==> src/rtl/nibble_serial_adder.sv <==
// Adds two W-bit operands one nibble per cycle through an external 4-bit ripple adder.
// Optional signed-overflow output OUT_OVF is enabled with `define NIBBLE_SERIAL_ADDER_OVF_EN.
module nibble_serial_adder #(
   parameter int NIBBLES = 4
) (
   input  logic                 clk,
   input  logic                 rst,
   input  logic                 in_valid,
   output logic                 in_ready,
   input  logic [4*NIBBLES-1:0] in_a,
   input  logic [4*NIBBLES-1:0] in_b,
   input  logic                 in_cin,
   output logic [3:0]           add_a,
   output logic [3:0]           add_b,
   output logic                 add_cin,
   input  logic [3:0]           add_sum,
   input  logic                 add_cout,
   output logic                 out_valid,
   input  logic                 out_ready,
   output logic [4*NIBBLES-1:0] out_sum,
   output logic                 out_cout
`ifdef NIBBLE_SERIAL_ADDER_OVF_EN
   ,
   output logic                 out_ovf
`endif
);

   localparam int W  = 4 * NIBBLES;
   localparam int IW = $clog2(NIBBLES);

   typedef enum logic [1:0] {IDLE, RUN, DONE} state_t;

   state_t          state, state_nxt;
   logic [W-1:0]    a_q, b_q, res_q, res_nxt;
   logic            cin_q, carry_q;
   logic [IW-1:0]   idx_q;
   logic            last;

   always_comb begin
      state_nxt = state;
      in_ready  = 1'b0;
      out_valid = 1'b0;
      add_a     = 4'h0;
      add_b     = 4'h0;
      add_cin   = 1'b0;
      res_nxt   = res_q;
      last      = (idx_q == IW'(NIBBLES - 1));
      case (state)
         IDLE: begin
            in_ready = 1'b1;
            if (in_valid) state_nxt = RUN;
         end
         RUN: begin
            // The adder is combinational, so its sum lands in the nibble being presented.
            add_a   = a_q[4*idx_q +: 4];
            add_b   = b_q[4*idx_q +: 4];
            add_cin = (idx_q == '0) ? cin_q : carry_q;
            res_nxt[4*idx_q +: 4] = add_sum;
            if (last) state_nxt = DONE;
         end
         DONE: begin
            out_valid = 1'b1;
            if (out_ready) state_nxt = IDLE;
         end
         default: state_nxt = IDLE;
      endcase
   end

   always_ff @(posedge clk) begin
      if (rst) begin
         state    <= IDLE;
         a_q      <= '0;
         b_q      <= '0;
         res_q    <= '0;
         cin_q    <= 1'b0;
         carry_q  <= 1'b0;
         idx_q    <= '0;
         out_sum  <= '0;
         out_cout <= 1'b0;
`ifdef NIBBLE_SERIAL_ADDER_OVF_EN
         out_ovf  <= 1'b0;
`endif
      end else begin
         state <= state_nxt;
         case (state)
            IDLE: begin
               if (in_valid) begin
                  a_q   <= in_a;
                  b_q   <= in_b;
                  cin_q <= in_cin;
                  idx_q <= '0;
                  res_q <= '0;
               end
            end
            RUN: begin
               res_q   <= res_nxt;
               carry_q <= add_cout;
               idx_q   <= idx_q + IW'(1);
               if (last) begin
                  // Outputs only change on DONE entry so they hold across the next transaction.
                  idx_q    <= '0;
                  out_sum  <= res_nxt;
                  out_cout <= add_cout;
`ifdef NIBBLE_SERIAL_ADDER_OVF_EN
                  out_ovf  <= (a_q[W-1] == b_q[W-1]) && (res_nxt[W-1] != a_q[W-1]);
`endif
               end
            end
            default: ;
         endcase
      end
   end

endmodule
==> config.mk <==
export PLATFORM = asap7
export DESIGN_NAME = nibble_serial_adder
export DESIGN_NICKNAME = d
export VERILOG_FILES = /design/src/rtl/nibble_serial_adder.sv
export SDC_FILE = /design/constraint.sdc
export NUM_CORES = 1
export LEC_CHECK = 0
export BUFFER_PORTS_ARGS = -buffer_cell BUFx2_ASAP7_75t_R
export CAP_MARGIN = 40
export CORE_ASPECT_RATIO = 1.5
export CORE_MARGIN = 1.2
export CORE_UTILIZATION = 40
export CORNER = TC
export DETAILED_ROUTE_END_ITERATION = 7
export PLACE_DENSITY_LB_ADDON = 0.05
export SETUP_SLACK_MARGIN = 30.0
export SYNTH_ARGS = -nofsm -noshare
export SYNTH_HDL_FRONTEND = slang
export SYNTH_SLANG_ARGS = --single-unit
==> constraint.sdc <==
# times in ps, capacitances in fF
create_clock -name clk -period 680 [get_ports clk]
set_input_delay 102 -clock clk [delete_from_list [all_inputs] [get_ports clk]]
set_output_delay 102 -clock clk [all_outputs]
set_load 5 [all_outputs]
==> metrics.txt, run 1 <==
status finished, final reports clean; Placer Congestion 0.530; Int Power around 0.00019 W; Least-Margin Pin Slew 204 ps; DRT iter0 DRCs 61; router iterations before antenna repair 2; Synth Net Count 376; top cell type's share of synthesized area 44.4%; die extent in y 15.2 um; GRT Total Usage approximately 6.5%; Simple-Gate Fraction of Synth Area roughly a fifth; slew margin rel. 36.3%; post-synthesis compound-gate area fraction 26.5%; clk sinks 67; synthesized area per cell about 0.13 sq um; Setup crit start kind flop; sw frac 25.1%; Core ar. 108 sq um; register area share after synthesis 44.4%; CP Capture Type output port; net switching power 0.0000639 W; CP Class reg2out; largest family of logic cells by synthesized area compound AO/OA/AOI/OAI gates; reg-to-reg critical path endpoint out_sum[15]; M3 usage about an eighth; first-pass GRT wire length 1.39 mm; Fillers 614; Die X between 10 and 15 um; most used routing layer M3; CTS Hold Bufs 0; maximum vdd drop 1.25 mV; xor/xnor share of the synthesized area 0%; cells after synthesis 334; Core Rows 47; vias in the first global route slightly below 3,000; clock transition at the registers of the reported paths 22 ps; hold slack 52.4 ps; diodes inserted 0; H-tree Lvls 3; Synth Register Bits between 60 and 70; Skew-Pair Late Insertion Delay a little over 60 ps; Final #Nets 432; TritonCTS clock tree built; Synth area leader DFFHQNx1; grt M4 use roughly 2.8%; io pins 70; Reg power frac 50.5%; total leakage power 46.1 nW; final WL 862 um; root buffer cell BUFx4; post-synth design cell area 44.0 sq um; FF-to-FF setup slack 337 ps; largest net degree at the start of global routing 65; Critical Path Sink add_cin; Hold Path Depth 2; Final Hold Fails 0; asr flop ratio synth 0%; max incr delay on CP 100 ps; Final HPWL DP 596 um; Routed wire per std cell 1.77 um; Tcrit/Tclk final between 60% and 70%; WP data required 578 ps; max_cap viols 0; post-synthesis cell type count 25; Max Transition Viols Final 0; setup repair bufs after CTS 0; Commonest cells post-synth OA211x2 (68), DFFHQNx1 (67), NAND2x1 (51), INVx1 (46), AND2x2 (19); number of synthesis warnings 1; post-synthesis adder-cell area fraction 0%; Starting Density 40.9%; f_max 2.25 GHz; wl on M2 334 um; clk_skew 3.60 ps; Vias/cell 6.14; Resized Gates After CTS 0; power share of the combinational group 15.7%; M4 wire len between 60 and 70 um; GR Layer Usage M2 13.2%; die area 167 sq um; ANT nets after route 0; maximum fanout along the worst path 25; ratio of cells with drive above 1 in the final layout 53.3%; Area contributors post-synth DFFHQNx1 (44%), OA211x2 (18%), NAND2x1 (10%); commonest register cell after synthesis DFFHQNx1; Via Count ~3,000; worst-path cell chain BUFx3 > AND2x2 > NAND2x1 > OA211x2 > BUFx2; M3 WL between 400 and 500 um; Cell Pwr Density 4960 nW/um^2; CP Launch Point idx_q[1]; TritonCTS Buffers 9; Setup TNS Final 0 ps; setup violators final 0; RSZ-0062 raised after global routing false; GRT overflow 0; reg2reg path depth 5; area grow syn2layout 16.6%; Crit-path slowest cell DFFHQNx1; most numerous cell in the Yosys netlist OA211x2; class of the worst hold path in2reg; r2r startpoint idx_q[1]; Clock power frac 33.7%; Period minus WS final 444 ps; drt drc 0; clock buffer depth 2; Port Buf Inserts 69; critical path arrival 342 ps
-- per-layer routing --
metal	share of wire, %	vias to the layer above
M3	50	126
M2	39	1581
M6	0	0
M5	4.3	0
M1	-	1243
M7	0	-
M4	7.2	45
-- critical path, delay by kind of cell (launching register included) --
kind | cells | cell delay, ps
buf+inv | 2 | 88
compound gates | 1 | 35
flops | 1 | 100
simple gates | 2 | 48
-- power groups by stage --
stage / Combinational [W] / Sequential [W] / Clock [W]
finish: 0.0000400 / 0.000129 / 0.0000858
global route: 0.0000425 / 0.000129 / 0.0000906
CTS: 0.0000404 / 0.000129 / 0.0000868
detailed placement: 0.0000402 / 0.000133 / 0
global placement: 0.0000400 / 0.000133 / 0
floorplan: 0.0000338 / 0.000132 / 0
-- how the worst min path moves through the flow --
stage             start  slack, ps        to
2_1_floorplan  res_q[0]         53  res_q[0]
3_3_place_gp   res_q[1]         54  res_q[1]
3_5_place_dp   res_q[1]         54  res_q[1]
4_1_cts             rst         51  state[1]
5_1_grt             rst         50  state[1]
6_report            rst         52  state[1]
-- cell usage in the layout (no fill, tap or decap), types with 4 or more instances in the layout --
| cell type | instances |
|---|---|
| AND2x2 | 19 |
| BUFx2 | 70 |
| AO32x1 | 8 |
| OA21x2 | 15 |
| OA211x2 | 68 |
| NAND2x1 | 51 |
| INVx1 | 45 |
| DFFHQNx1 | 67 |
| OR2x2 | 17 |
| BUFx4 | 9 |
| OAI22x1 | 4 |
-- logic make-up (layout without fill, tap and decap cells) --
kind of cell / count (synthesis) / count (layout)
buf+inv: 72 / 132
simple gates: 94 / 94
compound gates: 101 / 101
flops: 67 / 67
-- registers in the layout, indices dropped and copies added (netlist names), 2 cells and up --
register  flops
idx_q         2
out_sum      16
a_q          16
b_q          16
res_q        12
state         2
-- layout make-up --
class	count	area, sq um	area share [%]
Clock buffer	15	1.75	3.41
Inverter	47	2.11	4.12
Multi-Input combinational cell	195	20.0	39.1
Sequential cell	67	19.5	38.1
Tap cell	94	2.74	5.34
Timing Repair Buffer	70	5.12	9.98
-- metrics by stage --
stage / cells / area (sq um) / utilization (%) / total power (W) / setup WS [ps]
CTS: 488 / 51.3 / 47.7 / 0.000256 / 238
global route: 488 / 51.3 / 47.7 / 0.000262 / 221
finish: 488 / 51.3 / 47.7 / 0.000254 / 236
detailed placement: 473 / 49.5 / 46.0 / 0.000173 / 309
floorplan: 334 / 44.0 / - / 0.000166 / 382
global placement: 473 / 49.5 / 46.0 / 0.000173 / 310
No activity file was read; power rests on OpenSTA's default activity.
==> run 2: changes to the inputs <==
==> constraint.sdc (replaced) <==
# times in ps, capacitances in fF
create_clock -name clk -period 370 [get_ports clk]
set_input_delay 55.5 -clock clk [delete_from_list [all_inputs] [get_ports clk]]
set_output_delay 55.5 -clock clk [all_outputs]
set_load 5 [all_outputs]
==> metrics.txt, run 2 (same netlist as run 1, synthesis figures left out) <==
critical path arrival 274 ps (was 342 ps); Design Area, Final 51.9 sq um (was 51.3 sq um); ratio of cells with drive above 1 in the final layout 54.8% (was 53.3%); Core Rows 47 (unchanged); ANT nets after route 0 (unchanged); Tcrit/Tclk final 89.0%; Cell Pwr Density 9020 nW/um^2 (was 4960 nW/um^2); clock transition at the registers of the reported paths 21 ps (was 22 ps); area grow syn2layout 18.1% (was 16.6%); fin util 48.3% (was 47.7%); die extent in y 15.2 um (unchanged); Non-Filler Instances 494 (was 488); max_cap viols 0 (unchanged); Starting Density 40.9% (unchanged); Placed Instance Area 50.0 sq um (was 49.5 sq um); Placer Congestion 0.519 (was 0.530); Skew-Pair Late Insertion Delay 62 ps (was 61 ps); setup violators final 0 (unchanged); Port Buf Inserts 69 (unchanged); Least-Margin Pin Slew 151 ps (was 204 ps); CTS Hold Bufs 0 (unchanged); most frequent cells in the layout BUFx2 (72), OA211x2 (68), DFFHQNx1 (65), NAND2x1 (51), INVx1 (44) (was BUFx2 (70), OA211x2 (68), DFFHQNx1 (67), NAND2x1 (51), INVx1 (45)); router iterations before antenna repair 4 (was 2); drt drc 0 (unchanged); TritonCTS clock tree built (unchanged); final WL 864 um (was 862 um); io pins 70 (unchanged); RSZ-0062 raised after global routing false (unchanged); Fillers 601 (was 614); vias in the first global route 2,899 (was 2,939); root buffer cell BUFx4 (unchanged); WP data required 315 ps (was 578 ps); largest net degree at the start of global routing 49 (was 65); class of the worst hold path in2reg (unchanged); commonest non-fill, non-tap cell in the layout BUFx2 (unchanged); CP Class reg2out (unchanged); Final HPWL DP 616 um (was 596 um); H-tree Lvls 3 (unchanged); maximum vdd drop 1.82 mV (was 1.25 mV); maximum fanout along the worst path 24 (was 25); total leakage power 47.2 nW (was 46.1 nW); Max Transition Viols Final 0 (unchanged); die area 167 sq um (unchanged); Via Count 3,035 (was 2,995); Vias/cell 6.14 (about the same); Period minus WS final approximately 330 ps; clk_skew 3.85 ps (was 3.60 ps); Placed Cells 477 (was 473); GRT overflow 0 (unchanged); Die X 11.0 um (unchanged); GRT Total Usage 6.55% (was 6.54%); slew margin rel. 52.9% (was 36.3%); DRT iter0 DRCs 103 (was 61); TritonCTS Buffers 9 (unchanged); Routed wire per std cell 1.75 um (was 1.77 um); CP Capture Type output port (unchanged); Final #Nets 437 (was 432); top flop regs a_q (16), b_q (16), out_sum (16) (unchanged); status finished, final reports clean (unchanged); diodes inserted 0 (unchanged); clock buffer depth 2 (unchanged); Setup crit start kind flop (unchanged); clk sinks 67 (unchanged); f_max about 3.0 GHz; Setup TNS Final 0 ps (unchanged); Core ar. 108 sq um (unchanged); first-pass GRT wire length 1.38 mm (was 1.39 mm); Final Hold Fails 0 (unchanged)
[run 2: changes by cell type in the layout (fill, tap and decap cells not counted)]
cell and change:
INVx1 -1, BUFx2 +2, AND2x2 -1, DFFHQNx2 +2, BUFx3 +3, DFFHQNx1 -2
INVx2 +1, BUFx6f +1, AND2x4 +1
[run 2: through the flow]
step | power, W | hold slack (ps) | worst slack (ps)
finish | 0.000469 | 5.39 | 40.7
global route | 0.000484 | 0.887 | 30.2
CTS | 0.000471 | 6.09 | 34.7
detailed placement | 0.000320 | 54.4 | 81.9
global placement | 0.000320 | 53.9 | 84.7
floorplan | 0.000305 | 50.2 | 118
[run 2: path summary, 6_finish.rpt]
kind                                from  cells after the start  slack [ps]          end
worst max-delay path            idx_q[1]                      5          41      add_cin
worst min-delay path                 rst                      2           5     state[1]
worst max register to register  idx_q[1]                      5          92  out_sum[15]
worst min register to register  res_q[1]                      1          54     res_q[1]
[run 2: where the power goes]
part	total, W	switching, W	internal, W
clock network	0.000157	0.0000734	0.0000838
logic	0.0000762	0.0000362	0.0000400
registers	0.000235	0.00000747	0.000228
[run 2: timing repair]
item                                    in CTS  in global routing
setup buffers                                0                  1
endpoints found under the setup margin       9                  1
pin swaps                                    0                  0
gates resized for setup                      3                  2
[run 2: cell type report]
| cell class | count | area (sq um) | area share (%) |
|---|---|---|---|
| inverter | 47 | 2.13 | 4.10 |
| multi-input combinational | 195 | 20.1 | 38.7 |
| tap | 94 | 2.74 | 5.28 |
| sequential | 67 | 19.6 | 37.7 |
| timing repair buffer | 75 | 5.64 | 10.9 |
| clock buffer | 16 | 1.78 | 3.42 |
[run 2: worst max-delay path, stage by stage (launching register included)]
cell and delay (ps):
DFFHQNx1 58, BUFx4f 38, AND2x2 37, NAND2x1 9
OA211x2 34, BUFx2 28
[run 2: layer usage]
layer,track usage [%],wire (um),vias up
M7,0,0,-
M6,0,0,0
M5,3.12,46,0
M4,2.71,56,47
M3,13.0,424,122
M2,13.2,336,1612
M1,-,-,1254
==> run 3: changes to the inputs <==
--- a/config.mk
+++ b/config.mk
@@ -5,6 +5,8 @@
 export SDC_FILE = /design/constraint.sdc
 export NUM_CORES = 1
 export LEC_CHECK = 0
+export ABC_AREA = 1
+export ABC_CLOCK_PERIOD_IN_PS = 370
 export BUFFER_PORTS_ARGS = -buffer_cell BUFx2_ASAP7_75t_R
 export CAP_MARGIN = 40
 export CORE_ASPECT_RATIO = 1.5
==> metrics.txt, run 3 <==
die area 194 sq um (was 167 sq um); reg-to-reg critical path endpoint out_sum[6] (was out_sum[15]); post-synthesis adder-cell area fraction 0% (unchanged); Tcrit/Tclk final 87.9% (was 89.0%); post-synthesis cell type count 21 (was 25); Hold Path Depth 3 (was 2); hold path endpoint b_q[4] (was state[1]); Synth area leader DFFHQNx1 (unchanged); WP data required 315 ps (about the same); maximum fanout along the worst path 8 (was 24); CP Class reg2out (unchanged); Core Rows 51 (was 47); RSZ-0062 raised after global routing false (unchanged); reg2reg path depth 7 (was 5); net switching power 0.000143 W (was 0.000117 W); Reg power frac 47.8% (was 50.2%); Setup crit start kind flop (unchanged); class of the worst hold path in2reg (unchanged); io pins 70 (unchanged); slew margin rel. 50.1% (was 52.9%); largest net degree at the start of global routing 67 (was 49); ratio of cells with drive above 1 in the final layout 23.4% (was 54.8%); Setup TNS Final 0 ps (unchanged); Core ar. 128 sq um (was 108 sq um); vias in the first global route 3,538 (was 2,899); Final Hold Fails 0 (unchanged); register area share after synthesis 37.0% (was 44.4%); top cell type's share of synthesized area 37.0% (was 44.4%); PnR worst setup slack 44.9 ps (was 40.7 ps); xor/xnor share of the synthesized area 0% (unchanged); f_max 3.08 GHz (was 3.04 GHz); Final #Nets 537 (was 437); power share of the combinational group 19.3% (was 16.3%); synthesized area per cell 0.123 sq um (was 0.132 sq um); TritonCTS clock tree built (unchanged); FF-to-FF setup slack 83 ps (was 92 ps); max_cap viols 0 (unchanged); CP Capture Type output port (unchanged); TritonCTS Buffers 9 (unchanged); die extent in y 16.5 um (was 15.2 um); most frequent cells in the layout INVx1 (101), AOI21x1 (81), BUFx2 (70), DFFHQNx1 (65), OAI21x1 (63) (was BUFx2 (72), OA211x2 (68), DFFHQNx1 (65), NAND2x1 (51), INVx1 (44)); clock transition at the registers of the reported paths 23 ps (was 21 ps); GRT overflow 0 (unchanged); Fillers 740 (was 601); largest family of logic cells by synthesized area compound AO/OA/AOI/OAI gates (unchanged); Via Count 3,486 (was 3,035); asr flop ratio synth 0% (unchanged); clk_skew 3.88 ps (was 3.85 ps); CTS Hold Bufs 0 (unchanged); pre-CTS setup slack 84.3 ps (was 81.9 ps); drt drc 0 (unchanged); Synth Register Bits 67 (unchanged); DRT iter0 DRCs 77 (was 103); Synth Net Count 471 (was 376); clk sinks 67 (unchanged); setup violators final 0 (unchanged); Vias/cell 5.80 (was 6.14); r2r startpoint state[0] (was idx_q[1]); Starting Density 41.3% (was 40.9%); Simple-Gate Fraction of Synth Area 12.1% (was 19.1%); final WL 1.01 mm (was 864 um); critical path arrival 270 ps (was 274 ps); clock buffer depth 2 (unchanged); Routed wire per std cell 1.69 um (was 1.75 um); total leakage power 50.3 nW (was 47.2 nW); root buffer cell BUFx4 (unchanged); area grow syn2layout 16.7% (was 18.1%); Commonest cells post-synth INVx1 (103), AOI21x1 (81), DFFHQNx1 (67), OAI21x1 (63), NAND2x1 (27) (was OA211x2 (68), DFFHQNx1 (67), NAND2x1 (51), INVx1 (46), AND2x2 (19)); ANT nets after route 0 (unchanged); Max Transition Viols Final 0 (unchanged); Clock power frac 32.9% (was 33.5%); GRT Total Usage 6.73% (was 6.55%); most numerous cell in the Yosys netlist INVx1 (was OA211x2); diodes inserted 0 (unchanged); top flop regs a_q (16), b_q (16), out_sum (16) (unchanged); Port Buf Inserts 69 (unchanged); Placer Congestion 0.514 (was 0.519); sw frac 29.5% (was 25.0%); first-pass GRT wire length 1.66 mm (was 1.38 mm); Period minus WS final 325 ps (was 329 ps); commonest register cell after synthesis DFFHQNx1 (unchanged); maximum vdd drop 2.05 mV (was 1.82 mV); H-tree Lvls 3 (unchanged); commonest non-fill, non-tap cell in the layout INVx1 (was BUFx2); status finished, final reports clean (unchanged); post-synth design cell area 52.8 sq um (was 44.0 sq um); Least-Margin Pin Slew 160 ps (was 151 ps); Final HPWL DP 740 um (was 616 um); post-synthesis compound-gate area fraction 37.1% (was 26.5%); cells after synthesis 429 (was 334); Cell Pwr Density 7880 nW/um^2 (was 9020 nW/um^2); Int Power 0.000342 W (was 0.000351 W); router iterations before antenna repair 2 (was 4); Die X 11.8 um (was 11.0 um); HP Start in_b[4] (was rst); Area contributors post-synth DFFHQNx1 (37%), AOI21x1 (18%), OAI21x1 (14%) (was DFFHQNx1 (44%), OA211x2 (18%), NAND2x1 (10%)); Skew-Pair Late Insertion Delay 62 ps (about the same); number of synthesis warnings 1 (unchanged)
[run 3: cell types whose count changed after synthesis, sizes merged, moves of 5 or more]
cell	delta
NOR3	+8
NAND2	-23
AOI22	+16
OR2	-17
OAI21	+62
OA21	-12
AND2	-18
INV	+58
NOR2	+17
AOI21	+80
OA211	-68
AO32	-8
AND3	+5
[run 3: kinds of logic (layout without fill, tap and decap cells)]
kind of cell | count (synthesis) | after routing
buf+inv | 134 | 204
simple gates | 63 | 63
compound gates | 165 | 165
flops | 67 | 67
[run 3: what timing repair did]
action	in CTS	in global routing
pin swaps	1	1
gates resized for setup	3	2
setup buffers	5	2
endpoints found under the setup margin	9	8
[run 3: metrics by stage]
stage | cell area, sq um | hold WS [ps] | total power [W] | cells | util [%]
floorplan | 52.8 | 51.5 | 0.000316 | 429 | -
global placement | 59.0 | 53.6 | 0.000331 | 579 | 46.1
detailed placement | 59.0 | 53.6 | 0.000332 | 579 | 46.1
CTS | 61.4 | 7.23 | 0.000488 | 599 | 48.0
global route | 61.6 | 5.51 | 0.000501 | 601 | 48.2
finish | 61.6 | 9.23 | 0.000485 | 601 | 48.2
[run 3: final cells by class]
class / instances / area, sq um / share of cell area (%)
multi-input combinational: 228 / 26.1 / 42.4
sequential: 67 / 19.6 / 31.7
timing repair buffer: 84 / 6.58 / 10.7
inverter: 105 / 4.65 / 7.55
tap: 102 / 2.97 / 4.83
clock buffer: 15 / 1.75 / 2.84
[run 3: worst max-delay path, stage by stage, from the launching register on]
cell and delay (ps):
DFFHQNx2 76, INVx1 28, NOR2x2 32, AOI22x1 27, AOI21x1 14, BUFx2 29
[run 3: worst max-delay path by stage]
stage | from | end | slack [ps] | cells past startpoint
6_report | idx_q[0] | add_a[0] | 45 | 5
5_1_grt | idx_q[0] | add_a[0] | 31 | 5
4_1_cts | idx_q[1] | add_b[2] | 32 | 5
3_5_place_dp | state[0] | state[1] | 84 | 4
3_3_place_gp | state[0] | state[1] | 84 | 4
2_1_floorplan | idx_q[0] | add_a[0] | 99 | 5
[run 3: power groups by stage]
stage / Sequential [W] / Combinational [W] / Clock [W]
after floorplan: 0.000240 / 0.0000764 / 0
after global placement: 0.000241 / 0.0000906 / 0
after detailed placement: 0.000241 / 0.0000910 / 0
after CTS: 0.000232 / 0.0000942 / 0.000162
after global routing: 0.000233 / 0.0000994 / 0.000168
final: 0.000232 / 0.0000937 / 0.000159
[run 3: per-layer routing]
| layer | wire (um) | part of all wire, % | global-route usage, % |
|---|---|---|---|
| M2 | 370 | 36 | 12.8 |
| M3 | 525 | 52 | 14.5 |
| M4 | 73 | 7.2 | 2.77 |
| M5 | 44 | 4.3 | 2.48 |
| M6 | 0 | 0 | 0 |
| M7 | 0 | 0 | 0 |
